`config.mk`:
```
export PLATFORM = ihp-sg13g2
export DESIGN_NAME = psec6_spi_host_flat
export DESIGN_NICKNAME = d
export VERILOG_FILES = /design/src/rtl/psec6_spi_host_if.sv /design/src/rtl/psec6_spi_host.sv /design/src/flat_wrapper.sv
export SDC_FILE = /design/constraint.sdc
export NUM_CORES = 1
export LEC_CHECK = 0
export ABC_AREA = 1
export BUFFER_PORTS_ARGS = -buffer_cell sg13g2_buf_4
export CORE_AREA = 20 20 103 123
export DETAILED_ROUTE_END_ITERATION = 10
export DIE_AREA = 0 0 123 143
export PLACE_DENSITY = 0.72
export SLEW_MARGIN = 20
export SYNTH_ARGS = -nofsm -noshare
export SYNTH_HDL_FRONTEND = slang
export SYNTH_SLANG_ARGS = --single-unit
```
`constraint.sdc`:
```
create_clock -name clk -period 3.2 [get_ports clk]
set_clock_uncertainty 0.05 [all_clocks]
set_input_delay 0.48 -clock clk [delete_from_list [all_inputs] [get_ports clk]]
set_output_delay 0.48 -clock clk [all_outputs]
set_load 0.01 [all_outputs]
```
`src/rtl/psec6_spi_host_if.sv`:
```
// Command-side handshake bundle for the PSEC6 SPI host: one register command
// in (start/is_write/addr/wdata), status and read data out (busy/done/rdata).
interface psec6_spi_host_if;
  logic       start;
  logic       is_write;
  logic [6:0] addr;
  logic [7:0] wdata;
  logic       busy;
  logic       done;
  logic [7:0] rdata;

  modport master (
    output start, is_write, addr, wdata,
    input  busy, done, rdata
  );

  modport slave (
    input  start, is_write, addr, wdata,
    output busy, done, rdata
  );
endinterface

```
`src/rtl/psec6_spi_host.sv`:
```
// SPI host for the PSEC6 configuration port: one 16-bit frame per command,
// {is_write, addr} then wdata (or 8'h00 for reads), MSB first, read byte on rdata.
module psec6_spi_host #(
  parameter int CLK_DIV = 2
) (
  input  logic               clk,
  input  logic               rstn,
  psec6_spi_host_if.slave    cmd,
  output logic               spi_clk_out,
  output logic               pico,
  output logic               cs,
  input  logic               poci
);

  localparam int DW = $clog2(CLK_DIV + 1);
  localparam logic [DW-1:0] DIV_RELOAD = DW'(CLK_DIV - 1);

  typedef enum logic [2:0] {
    IDLE,
    SETUP,
    SHIFT,
    HOLD,
    GAP
  } state_t;

  state_t        state, state_n;
  logic [DW-1:0] div_cnt, div_n;
  logic [3:0]    bit_cnt, bit_n;
  logic [15:0]   tx, tx_n;
  logic [7:0]    rx, rx_n;
  logic          wr_lat, wr_n;
  logic          sclk, sclk_n;
  logic          cs_q, cs_n;
  logic          busy_q, busy_n;
  logic          done_q, done_n;
  logic [7:0]    rdata_q, rdata_n;
  logic          tick;
  logic          accept;

  assign tick = (div_cnt == '0);

  always_ff @(posedge clk or negedge rstn) begin
    if (!rstn) begin
      state   <= IDLE;
      div_cnt <= DIV_RELOAD;
      bit_cnt <= 4'd0;
      tx      <= 16'h0000;
      rx      <= 8'h00;
      wr_lat  <= 1'b0;
      sclk    <= 1'b0;
      cs_q    <= 1'b1;
      busy_q  <= 1'b0;
      done_q  <= 1'b0;
      rdata_q <= 8'h00;
    end else begin
      state   <= state_n;
      div_cnt <= div_n;
      bit_cnt <= bit_n;
      tx      <= tx_n;
      rx      <= rx_n;
      wr_lat  <= wr_n;
      sclk    <= sclk_n;
      cs_q    <= cs_n;
      busy_q  <= busy_n;
      done_q  <= done_n;
      rdata_q <= rdata_n;
    end
  end

  always_comb begin
    state_n = state;
    div_n   = div_cnt;
    bit_n   = bit_cnt;
    tx_n    = tx;
    rx_n    = rx;
    wr_n    = wr_lat;
    sclk_n  = sclk;
    cs_n    = cs_q;
    busy_n  = busy_q;
    done_n  = 1'b0;
    rdata_n = rdata_q;
    accept  = 1'b0;

    if (state != IDLE) begin
      div_n = tick ? DIV_RELOAD : div_cnt - DW'(1);
    end

    case (state)
      IDLE: begin
        accept = cmd.start;
      end
      SETUP: begin
        if (tick) begin
          sclk_n  = 1'b1;
          state_n = SHIFT;
        end
      end
      SHIFT: begin
        if (tick) begin
          if (!sclk) begin
            sclk_n = 1'b1;
            // Only the second byte of the frame carries read data.
            if (bit_cnt[3]) begin
              rx_n = {rx[6:0], poci};
            end
          end else begin
            sclk_n = 1'b0;
            if (bit_cnt == 4'd15) begin
              state_n = HOLD;
            end else begin
              bit_n = bit_cnt + 4'd1;
              tx_n  = {tx[14:0], 1'b0};
            end
          end
        end
      end
      HOLD: begin
        if (tick) begin
          cs_n    = 1'b1;
          tx_n    = 16'h0000;
          state_n = GAP;
        end
      end
      GAP: begin
        if (tick) begin
          done_n  = 1'b1;
          busy_n  = 1'b0;
          state_n = IDLE;
          if (!wr_lat) begin
            rdata_n = rx;
          end
          // A start seen on the done edge chains straight into the next frame.
          accept = cmd.start;
        end
      end
      default: begin
        state_n = IDLE;
      end
    endcase

    if (accept) begin
      state_n = SETUP;
      div_n   = DIV_RELOAD;
      bit_n   = 4'd0;
      tx_n    = {cmd.is_write, cmd.addr, cmd.is_write ? cmd.wdata : 8'h00};
      rx_n    = 8'h00;
      wr_n    = cmd.is_write;
      sclk_n  = 1'b0;
      cs_n    = 1'b0;
      busy_n  = 1'b1;
    end
  end

  assign spi_clk_out = sclk;
  assign pico        = tx[15];
  assign cs          = cs_q;
  assign cmd.busy    = busy_q;
  assign cmd.done    = done_q;
  assign cmd.rdata   = rdata_q;

endmodule
```
`src/flat_wrapper.sv`:
```
// flat-port wrapper written by rule: the top's interface ports become plain ports
module psec6_spi_host_flat 
#(
  parameter int CLK_DIV = 2
)
  (clk, rstn, spi_clk_out, pico, cs, poci, cmd_start, cmd_is_write, cmd_addr, cmd_wdata, cmd_busy, cmd_done, cmd_rdata);
  psec6_spi_host_if cmd_i ();
  input  logic clk;
  input  logic rstn;
  output logic spi_clk_out;
  output logic pico;
  output logic cs;
  input  logic poci;
  input wire logic [$bits(cmd_i.start)-1:0] cmd_start;
  input wire logic [$bits(cmd_i.is_write)-1:0] cmd_is_write;
  input wire logic [$bits(cmd_i.addr)-1:0] cmd_addr;
  input wire logic [$bits(cmd_i.wdata)-1:0] cmd_wdata;
  output wire logic [$bits(cmd_i.busy)-1:0] cmd_busy;
  output wire logic [$bits(cmd_i.done)-1:0] cmd_done;
  output wire logic [$bits(cmd_i.rdata)-1:0] cmd_rdata;
  assign cmd_i.start = cmd_start;
  assign cmd_i.is_write = cmd_is_write;
  assign cmd_i.addr = cmd_addr;
  assign cmd_i.wdata = cmd_wdata;
  assign cmd_busy = cmd_i.busy;
  assign cmd_done = cmd_i.done;
  assign cmd_rdata = cmd_i.rdata;
  psec6_spi_host #(.CLK_DIV(CLK_DIV)) u_core (.clk(clk), .rstn(rstn), .cmd(cmd_i), .spi_clk_out(spi_clk_out), .pico(pico), .cs(cs), .poci(poci));
endmodule
```
==> impl_metrics.yaml, run 1 <==
final_layout:
  fin_nets: 338
  drive_gt1_share_pct: 17.0
  fillers: 472
  final_area_mm2: 0.00468
  antenna_cells: 0
  area_growth_pct: 16.1
synthesis:
  ys_types: 25
  synth_cells: 265
  yosys_warnings: 1
  synth_nets: 285
  syn-cell-area_mm2: 0.00403
  syn_avg_cell_area_um2: 15.2
  ys_ff_latch: 46
  synth_area_leaders: "dfrbpq_1, nand2_1, nand3_1"
  yosysTopAreaCell: "dfrbpq_1"
  synth_top_area_share_pct: 55.9
  yosysSeqAreaShare_pct: 55.9
clock_tree:
  cts.repair.resized: 0
  clkSlewWorstSetupHoldPaths_ps: 40
  cts_buffer_depth: 2
  clockRootBuffer: "buf_4"
  h-tree-depth: 3
  post-cts-setup-buffers: 0
  numClockSinks: 46
  cts_hold_buf: 0
  clk_latency_ps: 230
  cts_tree: "built"
  cts-buffers-inserted: 9
timing:
  fin_setup_tns_ps: 0
  drv_slew: 0
  finalCritPeriodShare_pct: 51.7
  worstMarginPinSlew_ps: 294
  relSlewSlack_pct: 88.3
  rsz0062_at_grt: "no"
  fin_crit_ps: 1650
  max_freq_mhz: 604
  finalSetupViolations: 0
  drv_fanout: 0
  hold_violations: 0
placed_design:
  place_congestion: 0.494
  dp_hpwl_um: 5220
  post_dp_cell_area_mm2: 0.00454
  io_buffers: 32
drt:
  drt_iter0_drc: 104
  drc: 0
  routed_wl_um: 6730
  drtAntennaViolNets: 0
  via_count: 1803
  drtPass1Iterations: 4
  vias_per_cell: 5.67
  wl_per_cell_um: 21.2
setup_path:
  critPathCaptureType: "register"
  cp_max_fo: 8
  critPathKind: "register to register"
  crit_arrival_ps: 1720
  crit_path_top_delay_cell: "buf_1"
  critical-path-top-delay-family: "simple AND/OR/NAND/NOR gates"
  worstPathRequired_ps: 3260
  cp_cell_sequence: "inv_1 > nor3_2 > nand2_2 > nand2_2 > nand2_2 > buf_1 > nand2_1 > nor2b_1 > nor2b_2 > buf_1 > nand2_1 > nand2_1"
  path_buf_inv: 3
  cp-start-kind: "register"
  slowest_delay_ps: 220
power_and_ir_drop:
  switching_share_pct: 28.6
  p_sw_w: 0.000543
  power.internal_w: 0.00136
  p_seq_share_pct: 56.6
  peakVddDrop_mv: 2.56
  p_comb_share_pct: 31.6
  p_per_area_mw_per_mm2: 406
  pwr-share-clk_pct: 11.9
  p_leak_nw: 232
floorplan:
  die_h_um: 143
  nWellTaps: 0
  core-area_mm2: 0.00811
  start_util_pct: 49.7
  rows: 26
  die_area_mm2: 0.0176
  die_width_um: 123
  io_pins: 33
run_status:
  outcome: "finished, final reports clean"
global_route:
  grt_max_degree: 9
  overflow: 0
  grt_use_total_pct: 5.70
  grt_pass1_vias: 1931
  antenna_found_initial: 0
  grt_pass1_wl_um: 11300
job:
  cap_violations: 0
worst_hold_path:
  hold_class: "register to register"
## routing by layer
metal / vias to the layer above / wire length [um] / part of all wire (%) / GRT usage [%]
Metal3: 20 / 2740 / 41 / 8.22
Metal4: 0 / 70 / 1.0 / 0
Metal5: - / 0 / 0 / 0
Metal1: 992 / - / - / -
Metal2: 791 / 3920 / 58 / 15.7
## through the flow
step	setup WS, ps	instances	utilization (%)	hold WS, ps	power (W)
2_1_floorplan	1930	265	-	215	0.00149
3_3_place_gp	1620	307	56.0	223	0.00167
3_5_place_dp	1570	307	56.0	234	0.00169
4_1_cts	1540	318	57.7	248	0.00192
5_1_grt	1340	318	57.7	262	0.00202
6_report	1550	318	57.7	246	0.00190
## placed cells by master (no fill, tap or decap), drive strengths merged
| cell type | count |
|---|---|
| nand2 | 99 |
| buf | 59 |
| dfrbpq | 46 |
| inv | 26 |
| nand3 | 20 |
| nor2 | 20 |
| a21oi | 11 |
| o21ai | 11 |
| nand4 | 7 |
| nor3 | 7 |
| nand2b | 4 |
| nor2b | 3 |
| a21o | 2 |
| and2 | 1 |
| a22oi | 1 |
| mux2 | 1 |
## synthesized netlist by cell type (all sizes together)
master / instances
nand2: 99
dfrbpq: 46
inv: 24
nand3: 20
nor2: 20
a21oi: 11
o21ai: 11
buf: 8
nand4: 7
nor3: 7
nand2b: 4
nor2b: 3
a21o: 2
a22oi: 1
and2: 1
mux2: 1
## registers in the layout, summed over array words and instances, names as in the netlist, 2 cells and up
name / count
u_core.tx: 16
u_core.cmd.rdata: 8
u_core.div_cnt: 2
u_core.bit_cnt: 4
u_core.state: 3
u_core.rx: 8
## power by group through the flow
| stage | Sequential, W | Clock, W | Combinational, W |
|---|---|---|---|
| 3_3_place_gp | 0.00108 | 0 | 0.000589 |
| 4_1_cts | 0.00108 | 0.000233 | 0.000606 |
| 5_1_grt | 0.00109 | 0.000252 | 0.000684 |
| 6_report | 0.00108 | 0.000225 | 0.000600 |
| 2_1_floorplan | 0.00108 | 0 | 0.000413 |
| 3_5_place_dp | 0.00109 | 0 | 0.000604 |
## cells by family after synthesis
logic type | after synthesis | synth area share [%]
AND/OR/NAND/NOR | 161 | 32.4
buffers and inverters | 32 | 5.44
AO/OA/AOI/OAI | 25 | 5.85
flip-flops | 46 | 55.9
multiplexers | 1 | 0.450
## path summary, 6_finish.rpt
check                                                    from                             to  slack (ps)  cells after the start
worst max-delay path              u_core.state[2]$_DFFE_PN0P_       u_core.tx[8]$_DFFE_PN0P_        1550                     12
worst min-delay path            u_core.div_cnt[1]$_DFFE_PN0P_  u_core.div_cnt[1]$_DFFE_PN0P_         250                      1
worst max register to register    u_core.state[2]$_DFFE_PN0P_       u_core.tx[8]$_DFFE_PN0P_        1550                     12
worst min register to register  u_core.div_cnt[1]$_DFFE_PN0P_  u_core.div_cnt[1]$_DFFE_PN0P_         250                      1
max in group asynchronous                                rstn  u_core.div_cnt[1]$_DFFE_PN0P_        1940                      4
min in group asynchronous                                rstn      u_core.tx[10]$_DFFE_PN0P_         410                      1
## area by class of cell
class	count	area [um^2]	share of cell area (%)
clock inverters	2	10.9	0.232
repair buffers	50	595	12.7
multi-input cells	187	1560	33.3
flip-flops and latches	46	2250	48.1
clock buffers	9	131	2.79
inverters	24	134	2.87
Note: power is estimated with default switching activity, not from simulation.
==> run 2, diff against run 1 <==
==> constraint.sdc (replaced) <==
create_clock -name clk -period 1.7 [get_ports clk]
set_clock_uncertainty 0.05 [all_clocks]
set_input_delay 0.255 -clock clk [delete_from_list [all_inputs] [get_ports clk]]
set_output_delay 0.255 -clock clk [all_outputs]
set_load 0.01 [all_outputs]
==> run 2 against run 1 <==
  * Cell count grew 1.3%
  * Maximum frequency grew 12%
  * Die area is the same
  * Clock power grew 95%
  * Non-clock buffer count grew 4
  * Largest cell class unchanged
==> impl_metrics.yaml, run 2 (synthesis gave the netlist of run 1 again) <==
run_status:
  outcome: "finished, final reports clean"
power_and_ir_drop:
  power.internal_w: 0.00256
  peakVddDrop_mv: 6.64
  p_per_area_mw_per_mm2: 761
  pwr-share-clk_pct: 12.2
  p_comb_share_pct: 31.3
  p_leak_nw: 237
  p_sw_w: 0.00103
  p_seq_share_pct: 56.5
  switching_share_pct: 28.7
  p_total_w: 0.00359
placed_design:
  place_congestion: 0.497
  io_buffers: 32
  dp_hpwl_um: 5330
setup_path:
  critPathKind: "register to register"
  worstPathRequired_ps: 1770
  cp_max_fo: 8
  critPathCaptureType: "register"
  crit_arrival_ps: 1550
  cp-start-kind: "register"
timing:
  hold_violations: 0
  drv_slew: 0
  drv_fanout: 0
  fin_setup_tns_ps: 0
  finalSetupViolations: 0
  finalCritPeriodShare_pct: 87.0
  worstMarginPinSlew_ps: 323
  fin_crit_ps: 1480
  relSlewSlack_pct: 87.1
  rsz0062_at_grt: "no"
  max_freq_mhz: 676
floorplan:
  die_h_um: 143
  start_util_pct: 49.7
  core-area_mm2: 0.00811
  nWellTaps: 0
  io_pins: 33
  rows: 26
  die_width_um: 123
  die_area_mm2: 0.0176
final_layout:
  antenna_cells: 0
  largest_register_ffs: 16
  fillers: 442
  area_growth_pct: 16.9
  final_common_cell: "nand2_1"
  fin_nets: 342
  final_cell_mix: "nand2_1, dfrbpq_1, buf_4"
  drive_gt1_share_pct: 16.8
  max_flop_register: "u_core.tx"
clock_tree:
  clkSlewWorstSetupHoldPaths_ps: 50
  cts.repair.resized: 0
  cts_buffer_depth: 2
  cts_tree: "built"
  clockRootBuffer: "buf_4"
  numClockSinks: 46
  h-tree-depth: 3
  post-cts-setup-buffers: 0
  clk_latency_ps: 230
  cts_hold_buf: 0
  cts-buffers-inserted: 9
drt:
  drt_iter0_drc: 87
  via_count: 1846
  wl_per_cell_um: 21.5
  vias_per_cell: 5.73
  routed_wl_um: 6920
  drc: 0
  drtAntennaViolNets: 0
  drtPass1Iterations: 4
global_route:
  overflow: 0
  grt_pass1_vias: 1892
  grt_pass1_wl_um: 11200
  grt_max_degree: 9
  grt_use_total_pct: 5.76
  antenna_found_initial: 0
worst_hold_path:
  hold_class: "input port to register"
job:
  cap_violations: 0
[run 2: cell count changes in the layout (fill, tap and decap cells not counted)]
cell   previous run  this run
buf_1            18        22
[run 2: area by class of cell]
class                   instances  area, um^2  share of cell area (%)
flip-flops and latches         46        2250                    47.8
multi-input cells             187        1560                    33.1
repair buffers                 54         624                    13.2
inverters                      24         134                    2.85
clock buffers                   9         131                    2.77
clock inverters                 2        10.9                   0.231
[run 2: path summary, 6_finish.rpt]
path / start / end / slack, ps / cells past startpoint
worst max-delay path: u_core.state[2]$_DFFE_PN0P_ / u_core.tx[11]$_DFFE_PN0P_ / 220 / 11
worst min-delay path: poci / u_core.rx[0]$_DFFE_PN0P_ / 140 / 3
worst max register to register: u_core.state[2]$_DFFE_PN0P_ / u_core.tx[11]$_DFFE_PN0P_ / 220 / 11
worst min register to register: u_core.div_cnt[1]$_DFFE_PN0P_ / u_core.div_cnt[1]$_DFFE_PN0P_ / 240 / 1
max in group asynchronous: rstn / u_core.bit_cnt[0]$_DFFE_PN0P_ / 910 / 3
min in group asynchronous: rstn / u_core.tx[10]$_DFFE_PN0P_ / 170 / 1
[run 2: critical path, stage by stage (launching register included)]
cell      delay (ps)
dfrbpq_1         210
inv_1             80
nor3_2           130
nand2_2          120
nand2_2          110
nand2_2           90
buf_1            170
nand3_1           80
nand2_2           60
buf_1            150
nand2_1           60
nand2_1           60
[run 2: power groups by stage]
stage | clock (W) | sequential (W) | combinational (W)
floorplan | 0 | 0.00204 | 0.000777
global placement | 0 | 0.00204 | 0.00110
detailed placement | 0 | 0.00205 | 0.00112
CTS | 0.000448 | 0.00203 | 0.00114
global route | 0.000482 | 0.00204 | 0.00127
finish | 0.000438 | 0.00202 | 0.00112
[run 2: routing by layer]
metal / GRT usage [%] / vias to the layer above / wire length, um
Metal1: - / 993 / -
Metal3: 8.63 / 38 / 2930
Metal2: 15.3 / 815 / 3760
Metal5: 0 / - / 0
Metal4: 0.167 / 0 / 223
[run 2: metrics by stage]
step / setup slack, ps / instances / utilization (%) / area (um^2) / hold WS (ps)
after floorplan: 577 / 265 / - / 4030 / 215
after global placement: 286 / 311 / 56.4 / 4570 / 221
after detailed placement: 221 / 311 / 56.4 / 4570 / 232
after CTS: 201 / 322 / 58.1 / 4710 / 129
after global routing: 57.3 / 322 / 58.1 / 4710 / 125
final: 220 / 322 / 58.1 / 4710 / 138
==> run 3, diff against run 2 <==
--- a/config.mk
+++ b/config.mk
@@ -7,9 +7,9 @@
 export LEC_CHECK = 0
 export ABC_AREA = 1
 export BUFFER_PORTS_ARGS = -buffer_cell sg13g2_buf_4
-export CORE_AREA = 20 20 103 123
+export CORE_AREA = 22 22 105 125
 export DETAILED_ROUTE_END_ITERATION = 10
-export DIE_AREA = 0 0 123 143
+export DIE_AREA = 0 0 127 147
 export PLACE_DENSITY = 0.72
 export SLEW_MARGIN = 20
 export SYNTH_ARGS = -nofsm -noshare
==> run 3 against run 2 <==
  * Wire length decreased by 2.5%
  * Hold slack improved by 12 ps
  * Sequential power about the same
  * Sequential share of layout area unchanged
  * Setup slack improved by 110 ps
  * Design area unchanged
  * Clock power decreased by 3%
  * Flip-flop and latch count unchanged
  * Maximum frequency increased by 8.4%
  * Count of clock-buffer cells in the layout unchanged
  * Critical path type unchanged
  * Largest power group unchanged
==> impl_metrics.yaml, run 3 (synthesis gave the netlist of run 1 again) <==
setup_path:
  cp-startpoint: "u_core.state[2]$_DFFE_PN0P_"
  reg2reg_depth: 11
  crit_path_top_delay_cell: "dfrbpq_1"
  worstPathRequired_ps: 1760
  crit_cells: 11
  r2r_setup_slack_ps: 330
  critPathCaptureType: "register"
  cp_max_fo: 8
  critPathKind: "register to register"
  path_buf_inv: 3
  cp-start-kind: "register"
  crit_end: "u_core.tx[6]$_DFFE_PN0P_"
  timing.rr.end: "u_core.tx[6]$_DFFE_PN0P_"
  crit_arrival_ps: 1430
  r2r_start: "u_core.state[2]$_DFFE_PN0P_"
  critical-path-top-delay-family: "simple AND/OR/NAND/NOR gates"
  slowest_delay_ps: 210
  cp_cell_sequence: "inv_1 > nor3_2 > nand2_2 > nand2_2 > nand2_2 > buf_1 > buf_1 > nand3_1 > nand2_1 > nand2_1 > nand2_1"
timing:
  rsz0062_at_grt: "no"
  fin_crit_ps: 1370
  hold_ws_ps: 150
  relSlewSlack_pct: 90.9
  hold_violations: 0
  drv_fanout: 0
  setup_ws_ps: 335
  finalCritPeriodShare_pct: 80.3
  fin_setup_tns_ps: 0
  drv_slew: 0
  finalSetupViolations: 0
  max_freq_mhz: 732
  worstMarginPinSlew_ps: 229
clock_tree:
  cts_hold_buf: 0
  clkSlewWorstSetupHoldPaths_ps: 50
  h-tree-depth: 3
  numClockSinks: 46
  cts_buffer_depth: 2
  post-cts-setup-buffers: 0
  clockRootBuffer: "buf_4"
  clk_latency_ps: 230
  cts-buffers-inserted: 9
  cts.repair.resized: 0
  cts_tree: "built"
drt:
  drc: 0
  drtAntennaViolNets: 0
  wl_per_cell_um: 21.0
  drt_iter0_drc: 88
  routed_wl_um: 6740
  drtPass1Iterations: 4
  via_count: 1797
  vias_per_cell: 5.60
final_layout:
  antenna_cells: 0
  multi_input_area_mm2: 0.00156
  regArea_mm2: 0.00225
  drive_gt1_share_pct: 17.1
  area_growth_pct: 16.9
  fin_nets: 341
  largest_register_ffs: 16
  max_flop_register: "u_core.tx"
  fillers: 468
  final_cell_mix: "nand2_1, dfrbpq_1, buf_4"
  final_common_cell: "nand2_1"
power_and_ir_drop:
  switching_share_pct: 28.1
  pwr-share-clk_pct: 11.9
  power.internal_w: 0.00256
  p_seq_share_pct: 56.7
  p_comb_share_pct: 31.5
  p_sw_w: 0.00100
  p_leak_nw: 257
  p_per_area_mw_per_mm2: 756
  p_total_w: 0.00356
  peakVddDrop_mv: 4.70
placed_design:
  io_buffers: 32
  dp_slack_ps: 339
  dp_hpwl_um: 5310
  place_congestion: 0.482
global_route:
  grt_pass1_wl_um: 11200
  grt_pass1_vias: 1874
  grt_max_degree: 9
  grt_use_total_pct: 5.44
  antenna_found_initial: 0
  overflow: 0
run_status:
  outcome: "finished, final reports clean"
floorplan:
  die_area_mm2: 0.0187
  io_pins: 33
  rows: 27
  core-area_mm2: 0.00843
  start_util_pct: 47.9
  nWellTaps: 0
  die_h_um: 147
  die_width_um: 127
job:
  cap_violations: 0
worst_hold_path:
  hold_class: "input port to register"
[run 3: changes by cell type in the layout (fill, tap and decap cells not counted), sizes merged]
cell / before / now
buf: 63 / 62
[run 3: metal layers]
metal | routed length [um] | part of all wire, % | global-route usage (%)
Metal2 | 3860 | 57 | 14.4
Metal3 | 2820 | 42 | 8.07
Metal4 | 69 | 1.0 | 0
Metal5 | 0 | 0 | 0
[run 3: power groups by stage]
stage / logic, W / clock network, W / registers (W)
after global routing: 0.00128 / 0.000478 / 0.00205
final: 0.00112 / 0.000424 / 0.00202
after global placement: 0.00111 / 0 / 0.00204
after floorplan: 0.000777 / 0 / 0.00204
after CTS: 0.00113 / 0.000437 / 0.00202
after detailed placement: 0.00112 / 0 / 0.00204
[run 3: worst min-delay path by stage]
stage | from | endpoint | slack [ps] | depth (start not counted)
6_report | cmd_wdata[0] | u_core.tx[0]$_DFFE_PN0P_ | 150 | 3
3_5_place_dp | u_core.rx[1]$_DFFE_PN0P_ | u_core.rx[2]$_DFFE_PN0P_ | 230 | 2
5_1_grt | poci | u_core.rx[0]$_DFFE_PN0P_ | 140 | 3
2_1_floorplan | u_core.tx[0]$_DFFE_PN0P_ | u_core.tx[0]$_DFFE_PN0P_ | 220 | 2
3_3_place_gp | u_core.rx[4]$_DFFE_PN0P_ | u_core.rx[5]$_DFFE_PN0P_ | 220 | 2
4_1_cts | poci | u_core.rx[0]$_DFFE_PN0P_ | 140 | 3
[run 3: final cells by class]
| type | instances | area share (%) |
|---|---|---|
| multi-input combinational | 187 | 33.1 |
| inverter | 24 | 2.85 |
| sequential | 46 | 47.8 |
| clock inverter | 2 | 0.231 |
| timing repair buffer | 53 | 13.2 |
| clock buffer | 9 | 2.77 |
[run 3: worst reg2reg max path: cells and delay by family (launching register included)]
kind / cells / stage delay, ps
DFF: 1 / 210
buffers and inverters: 3 / 390
and+or+nand+nor: 8 / 600
[run 3: per-stage QoR]
step | util (%) | instances | area [um^2]
3_5_place_dp | 54.3 | 310 | 4570
3_3_place_gp | 54.3 | 310 | 4570
5_1_grt | 55.9 | 321 | 4710
6_report | 55.9 | 321 | 4710
2_1_floorplan | - | 265 | 4030
4_1_cts | 55.9 | 321 | 4710
